[src/rtl/cs_sequencer.sv]
// Microprogram sequencer: owns the control-store address register (CSAR) and selects the
// next microinstruction address each cycle (increment, conditional/unconditional jump, or
// instruction decode). Stalls while a memory access requested by the current microword
// is outstanding.
// Optional feature macro: CS_SEQUENCER_TIMEOUT_EN (WAIT-state watchdog that traps to
// TRAP_ADDRESS and sets a sticky TIMEOUT flag).
module cs_sequencer #(
   parameter int unsigned                CSAI_DATAWIDTH = 11,
   parameter int unsigned                TIMEOUT_CYCLES = 64,
   parameter logic [CSAI_DATAWIDTH-1:0]  TRAP_ADDRESS   = 11'h7F0
) (
   input  logic                      CS_SEQUENCER_CLOCK_50,
   input  logic                      CS_SEQUENCER_RESET_InHigh,
   input  logic                      CS_SEQUENCER_START_In,
   input  logic [2:0]                CS_SEQUENCER_COND_InBus,
   input  logic [CSAI_DATAWIDTH-1:0] CS_SEQUENCER_JUMPADDR_InBus,
   input  logic [1:0]                CS_SEQUENCER_IROP_InBus,
   input  logic [5:0]                CS_SEQUENCER_IROP3_InBus,
   input  logic                      CS_SEQUENCER_IR13_In,
   input  logic [3:0]                CS_SEQUENCER_FLAGS_InBus,
   input  logic                      CS_SEQUENCER_MEMREQ_In,
   input  logic                      CS_SEQUENCER_MEMACK_In,
   output logic [CSAI_DATAWIDTH-1:0] CS_SEQUENCER_CSAddress_OutBus,
   output logic                      CS_SEQUENCER_STALL_Out,
   output logic [1:0]                CS_SEQUENCER_STATE_OutBus,
   output logic                      CS_SEQUENCER_TIMEOUT_Out
);

   typedef enum logic [1:0] {
      StIdle = 2'b00,
      StRun  = 2'b01,
      StWait = 2'b10,
      StTrap = 2'b11
   } state_e;

   localparam logic [CSAI_DATAWIDTH-1:0] CsarOne = {{(CSAI_DATAWIDTH-1){1'b0}}, 1'b1};

   state_e                    state_q, state_d;
   logic [CSAI_DATAWIDTH-1:0] csar_q, csar_d;
   logic [CSAI_DATAWIDTH-1:0] next_addr;
   logic [CSAI_DATAWIDTH-1:0] csar_inc;
   logic [10:0]               decode_addr;
   logic                      flag_n, flag_z, flag_v, flag_c;
   logic                      mem_stall;

`ifdef CS_SEQUENCER_TIMEOUT_EN
   localparam int unsigned CntW = (TIMEOUT_CYCLES > 2) ? $clog2(TIMEOUT_CYCLES) : 1;
   localparam logic [CntW-1:0] CntLast = CntW'(TIMEOUT_CYCLES - 1);

   logic [CntW-1:0] wait_cnt_q, wait_cnt_d;
   logic            timeout_q, timeout_d;
`else
   // Watchdog parameters only matter when the timeout feature is built in.
   logic unused_cfg;
   assign unused_cfg = ^{TRAP_ADDRESS, TIMEOUT_CYCLES};
`endif

   assign {flag_n, flag_z, flag_v, flag_c} = CS_SEQUENCER_FLAGS_InBus;
   assign mem_stall = CS_SEQUENCER_MEMREQ_In & ~CS_SEQUENCER_MEMACK_In;

   // Next-address select from the current microword COND field.
   always_comb begin
      csar_inc    = csar_q + CsarOne;
      decode_addr = {1'b1, CS_SEQUENCER_IROP_InBus, CS_SEQUENCER_IROP3_InBus, 2'b00};
      next_addr   = csar_inc;
      case (CS_SEQUENCER_COND_InBus)
         3'b000:  next_addr = csar_inc;
         3'b001:  next_addr = flag_n ? CS_SEQUENCER_JUMPADDR_InBus : csar_inc;
         3'b010:  next_addr = flag_z ? CS_SEQUENCER_JUMPADDR_InBus : csar_inc;
         3'b011:  next_addr = flag_v ? CS_SEQUENCER_JUMPADDR_InBus : csar_inc;
         3'b100:  next_addr = flag_c ? CS_SEQUENCER_JUMPADDR_InBus : csar_inc;
         3'b101:  next_addr = CS_SEQUENCER_IR13_In ? CS_SEQUENCER_JUMPADDR_InBus : csar_inc;
         3'b110:  next_addr = CS_SEQUENCER_JUMPADDR_InBus;
         default: next_addr = CSAI_DATAWIDTH'(decode_addr);
      endcase
   end

   // Sequencer FSM next-state and CSAR update.
   always_comb begin
      state_d = state_q;
      csar_d  = csar_q;
`ifdef CS_SEQUENCER_TIMEOUT_EN
      wait_cnt_d = wait_cnt_q;
      timeout_d  = timeout_q;
`endif
      case (state_q)
         StIdle: begin
            csar_d = '0;
            if (CS_SEQUENCER_START_In) begin
               state_d = StRun;
            end
         end
         StRun, StTrap: begin
            // TRAP sequences exactly like RUN; only the reported state code differs.
            if (mem_stall) begin
               state_d = StWait;
`ifdef CS_SEQUENCER_TIMEOUT_EN
               wait_cnt_d = '0;
`endif
            end else begin
               csar_d = next_addr;
            end
         end
         StWait: begin
            // An ACK on the final watchdog cycle still wins over the trap.
            if (CS_SEQUENCER_MEMACK_In) begin
               csar_d  = next_addr;
               state_d = StRun;
`ifdef CS_SEQUENCER_TIMEOUT_EN
            end else if (wait_cnt_q == CntLast) begin
               csar_d    = TRAP_ADDRESS;
               timeout_d = 1'b1;
               state_d   = StTrap;
            end else begin
               wait_cnt_d = wait_cnt_q + CntW'(1);
`endif
            end
         end
         default: state_d = StIdle;
      endcase
   end

   // State registers with synchronous active-high reset.
   always_ff @(posedge CS_SEQUENCER_CLOCK_50) begin
      if (CS_SEQUENCER_RESET_InHigh) begin
         state_q <= StIdle;
         csar_q  <= '0;
`ifdef CS_SEQUENCER_TIMEOUT_EN
         wait_cnt_q <= '0;
         timeout_q  <= 1'b0;
`endif
      end else begin
         state_q <= state_d;
         csar_q  <= csar_d;
`ifdef CS_SEQUENCER_TIMEOUT_EN
         wait_cnt_q <= wait_cnt_d;
         timeout_q  <= timeout_d;
`endif
      end
   end

   assign CS_SEQUENCER_CSAddress_OutBus = csar_q;
   assign CS_SEQUENCER_STALL_Out        = (state_q == StWait);
   assign CS_SEQUENCER_STATE_OutBus     = state_q;
`ifdef CS_SEQUENCER_TIMEOUT_EN
   assign CS_SEQUENCER_TIMEOUT_Out = timeout_q;
`else
   assign CS_SEQUENCER_TIMEOUT_Out = 1'b0;
`endif

endmodule

[config.mk]
export PLATFORM = ihp-sg13g2
export DESIGN_NAME = cs_sequencer
export DESIGN_NICKNAME = d
export VERILOG_FILES = /design/src/rtl/cs_sequencer.sv
export SDC_FILE = /design/constraint.sdc
export NUM_CORES = 1
export LEC_CHECK = 0
export CORE_AREA = 18 18 81 84
export DETAILED_ROUTE_END_ITERATION = 7
export DIE_AREA = 0 0 99 102
export DONT_BUFFER_PORTS = 1
export SYNTH_ARGS = -nofsm -noshare
export SYNTH_HDL_FRONTEND = slang
export SYNTH_SLANG_ARGS = --single-unit
export TNS_END_PERCENT = 10
[constraint.sdc]
create_clock -name CS_SEQUENCER_CLOCK_50 -period 1.38 [get_ports CS_SEQUENCER_CLOCK_50]
set_input_delay 0.276 -clock CS_SEQUENCER_CLOCK_50 [delete_from_list [all_inputs] [get_ports CS_SEQUENCER_CLOCK_50]]
set_output_delay 0.276 -clock CS_SEQUENCER_CLOCK_50 [all_outputs]
set_load 0.01 [all_outputs]
## Word-level counts from Yosys, hierarchy flattened

Index checks and enable logic that the tools add are counted.

| storage, ports and cells | value |
|---|---|
| input bits | 32 |
| word-level logic and storage cells | 36 |
| bits in registers | 13 |
| output and inout bits | 15 |

| operators by class | value |
|---|---|
| mux-type cells | 13 |
| bitwise gates (word level) | 2 |
| $add $sub $neg | 1 |
| reduce and logical (&&, ||, !) cells | 5 |
| eq/ne operators | 13 |

Operators with widths:

| kind | count |
|---|---|
| 11-bit two-way mux | 7 |
| 11-bit one-hot mux with 7 select lines | 1 |
| 11-bit one-hot mux with 3 select lines | 1 |
| 11-bit by 1-bit adder with 11-bit output, second input constant | 1 |
| 3-bit equality test, second input constant | 3 |
| 2-bit inequality test, second input constant | 4 |
| 3-bit by 2-bit equality test with 1-bit output, second input constant | 2 |
| 2-bit two-way mux | 3 |
| 2-bit one-hot mux with 3 select lines | 1 |
| 2-bit equality test, second input constant | 2 |
| 3-bit by 1-bit equality test with 1-bit output, second input constant | 1 |
| 3-bit zero test | 1 |
| 3-bit AND reduction | 1 |
| 2-bit by 1-bit equality test with 1-bit output, second input constant | 1 |
| 2-bit zero test | 1 |
| 2-bit AND reduction | 1 |
| 2-bit OR reduction | 1 |
| 1-bit bitwise AND | 1 |
| 1-bit NOT | 1 |

## Logic depth before layout (Yosys ltp)

| depth | value |
|---|---|
| word-level depth | 5 |
| depth in mapped cells | 6 |
| mapped depth without buffers | 5 |

## Least setup slack after synthesis

OpenSTA, ideal clock, no wires.

| timing | value |
|---|---|
| path kind | input -> register |
| from | in CS_SEQUENCER_COND_InBus[2] |
| to | reg csar_q[3] (netlist: CS_SEQUENCER_CSAddress_OutBus[3]) |
| slack | 231 ps |
| data required time | 1,239 ps |
| path buffers | 1 |
| stages | 6 |
| data arrival time | 1,008 ps |
| setup time | 141 ps |
| path through | mux2_1 > a22oi_1 > and2_2 > buf_8 > a221oi_1 > a221oi_1 |

| on the way | value |
|---|---|
| longest elaborated chain between the ends | 4 |
| elaborated cells on any way between the ends | 11 |
| those cells by class | eq/ne: 6; mux: 4; reduce/logical: 1 |

RTL lines:

| what | RTL line | source |
|---|---|---|
| from (decl) | 15 | `input logic [2:0] CS_SEQUENCER_COND_InBus,` |
| 3-bit equality test, or another cell as far along | 66 | `case (CS_SEQUENCER_COND_InBus)` |
| 11-bit one-hot mux with 7 select lines * | 66 |  |
| 11-bit two-way mux, on equally long branches | 106, 95 |  |
| 11-bit one-hot mux with 3 select lines * | 86 | `case (state_q)` |
| to (signal assigned) | 134 | `csar_q <= csar_d;` |
| to (decl) | 39 | `logic [CSAI_DATAWIDTH-1:0] csar_q, csar_d;` |

Mark *: on every way between the ends. The rest lies on a longest branch, timed or not. The select of a mux whose other input is x is not followed.
A chain may end at the register's enable or synchronous reset.

## Worst setup path after layout

| timing | value |
|---|---|
| from | reg csar_q[2] (netlist: CS_SEQUENCER_CSAddress_OutBus[2]) |
| to | reg csar_q[8] (netlist: CS_SEQUENCER_CSAddress_OutBus[8]) |

| on the way | value |
|---|---|
| longest elaborated chain between the ends | 5 |
| elaborated cells on any way between the ends | 10 |
| those cells by class | add/sub: 1; mux: 9 |

RTL lines:

| what | RTL line | source |
|---|---|---|
| 11-bit by 1-bit adder with 11-bit output * | 63 | `csar_inc = csar_q + CsarOne;` |
| 11-bit two-way mux, on equally long branches | n/a |  |
| 11-bit one-hot mux with 7 select lines * | 66 |  |
| 11-bit two-way mux, on equally long branches | 106, 95 |  |
| 11-bit one-hot mux with 3 select lines * | 86 |  |

Marked as above.

==> results_dict.tcl <==
set metrics [dict create \
    synth_most_common_cell "nand2_1" \
    finalNetCount 185 \
    synthCells 129 \
    crit_chain "and3_1 > nand4_1 > xnor2_1 > a22oi_1 > a221oi_1" \
    status "finished, final reports clean" \
    diodes 0 \
    path_depth 5 \
    crit_required_ns 1.42 \
    final_cell_area_um2 2012 \
    n_fill_cell 250 \
    wire_per_inst_um 29.01 \
    layout-drive-gt1-share 0.05263 \
    reg2reg_setup_slack_ns 0.24 \
    coreArea_um2 4010 \
    hold_violations 0 \
    min_path_cells 1 \
    syn-cell-area_um2 1849 \
    grt_pass1_vias 974 \
    rsz0062_at_grt "no" \
    post-cts-setup-buffers 0 \
    drv_cap 0 \
    wl_metal3_um 2100 \
    period_minus_slack_ns 1.135 \
    crit_type "reg2reg" \
    clk_latency_ns 0.18 \
    die-area_um2 10100 \
    cts_buffers 3 \
    netlist-cell-type-count 29 \
    arrival_ns 1.17 \
    viasPerCell 6.592 \
    synth_ff_type "dfrbpq_1" \
    vias 1002 \
    grt_max_degree 16 \
    p_total_w 0.0007655 \
    postCtsHoldBufs 0 \
    cp-start-kind "flop" \
    syn_to_final_growth_pct 8.832 \
    wirelength_um 4410 \
    drc 0 \
    drt-pass1-iter-count 4 \
    tightestPinTransition_ns 0.3031 \
    max_stage_delay_ns 0.29 \
    ctsResizeCount 0 \
    critPathCaptureType "flop" \
    grt_pass1_wl_um 6868 \
    route.layer.metal2.wl_um 2233 \
    cts.sinks 13 \
    drv_slew 0 \
    drv_fanout 0 \
    yosysWarnings 1 \
    synth_area_leader_cell "dfrbpq_1" \
    clock_skew_ns 0.004670 \
    yosysSeqAreaShare 0.3445 \
    tritoncts "built" \
    p_per_area_nw_per_um2 380.5 \
    fp-row-count 17 \
    r2r_cells 5 \
    cp_top_family "simple AND/OR/NAND/NOR gates" \
    wl_metal4_um 76 \
    clockRootBuffer "buf_2" \
    antenna_found_initial 0 \
    grt_usage 0.06206 \
    place.gp.congestion 0.5723 \
    port_buffers 0 \
    worstHoldPathType "in2reg" \
    tap_cells 0 \
    p_leak_nw 128.6 \
    cp.buffers_inverters 0 \
    place_hpwl_um 3584 \
    synth_comb_area_leader "simple AND/OR/NAND/NOR gates" \
    timing.final.crit_share 0.8225 \
    die-height_um 102 \
    synth_xor_area_frac 0.04711 \
    synth_compound_area_frac 0.2275 \
    synth.top_cells.by_count "14 x nand2_1, 13 x dfrbpq_1, 12 x a221oi_1" \
    yosys.area.top_type_share 0.3445 \
    synthTopCellsByArea "dfrbpq_1 34%, a221oi_1 9.4%, nand2_1 5.5%" \
    synth.area.mux_share 0.02945 \
    yosys_register_bits 13 \
    synth-simple-area-share 0.3023 \
    vdd_drop_max_mv 2.816 \
    initial_utilization 0.4611 \
    grt_overflow 0 \
    h-tree-depth 1 \
    dr.first_iter.drc_count 103 \
    crit_slowest_cell "dfrbpq_1" \
    dpl_cell_area_um2 1980 \
    max_freq_mhz 881.0 \
    clk_pin_slew_ns 0.08 \
    ioPinCount 47 \
    slew-limit-headroom 0.8791 \
    syn_avg_cell_area_um2 14.33 \
    cts_buffer_depth 2 \
    die_w_um 99 \
    fin_tns_setup_ns 0 \
    setup_viol 0 \
    ant_nets 0 \
    worst-path-max-fanout 6 \
]
[cell families after synthesis]
family,count (synthesis)
AO/OA/AOI/OAI,36
XOR/XNOR,6
buffers and inverters,9
flip-flops,13
multiplexers,3
other,2
AND/OR/NAND/NOR,60
[placed cells by master (no fill, tap or decap), types with 5 or more instances in the layout]
master,count
nand2b_1,5
a22oi_1,9
nor2b_1,6
nand2_1,14
o21ai_1,9
a221oi_1,12
dfrbpq_1,13
buf_1,11
and2_1,7
tiehi,13
xnor2_1,5
[layout make-up]
class / instances / area [um2] / area share
Clock buffer: 3 / 27.22 / 0.01353
Clock inverter: 1 / 5.443 / 0.002705
Inverter: 3 / 16.33 / 0.008115
Multi-Input combinational cell: 105 / 1121 / 0.5573
Sequential cell: 13 / 636.9 / 0.3165
Tie cell: 14 / 101.6 / 0.05050
Timing Repair Buffer: 13 / 103.4 / 0.05140
[routing by layer]
| layer | track usage | part of all wire |
|---|---|---|
| Metal2 | 0.1519 | 0.51 |
| Metal3 | 0.1011 | 0.48 |
| Metal4 | 0 | 0.017 |
| Metal5 | 0 | 0 |
[registers in the layout (all words and copies together), names as in the netlist]
signal,cells
CS_SEQUENCER_CSAddress_OutBus,11
CS_SEQUENCER_STATE_OutBus,2
[report_power, final]
group	internal (W)	switching (W)	total, W
combinational	0.0000455	0.0000596	0.000105
sequential	0.000520	0.0000121	0.000532
clock	0.0000461	0.0000822	0.000128
total	0.000611	0.000154	0.000766
[per-stage QoR]
stage / hold slack, ns / setup WS (ns) / instances / utilization
final: 0.1420 / 0.2450 / 152 / 0.5018
after CTS: 0.1379 / 0.2282 / 152 / 0.5018
after detailed placement: 0.3409 / 0.1055 / 148 / 0.4937
after global placement: 0.3397 / 0.1541 / 148 / 0.4937
after global routing: 0.1305 / 0.1286 / 152 / 0.5018
after floorplan: 0.3364 / 0.2310 / 141 / -
[path summary, 6_finish.rpt]
check,from,end
max reg2reg,CS_SEQUENCER_CSAddress_OutBus[2],CS_SEQUENCER_CSAddress_OutBus[8]
min reg2reg,CS_SEQUENCER_STATE_OutBus[1],CS_SEQUENCER_STATE_OutBus[1]
min,CS_SEQUENCER_RESET_InHigh,CS_SEQUENCER_CSAddress_OutBus[0]
max,CS_SEQUENCER_CSAddress_OutBus[2],CS_SEQUENCER_CSAddress_OutBus[8]
No activity file was read; power rests on OpenSTA's default activity.
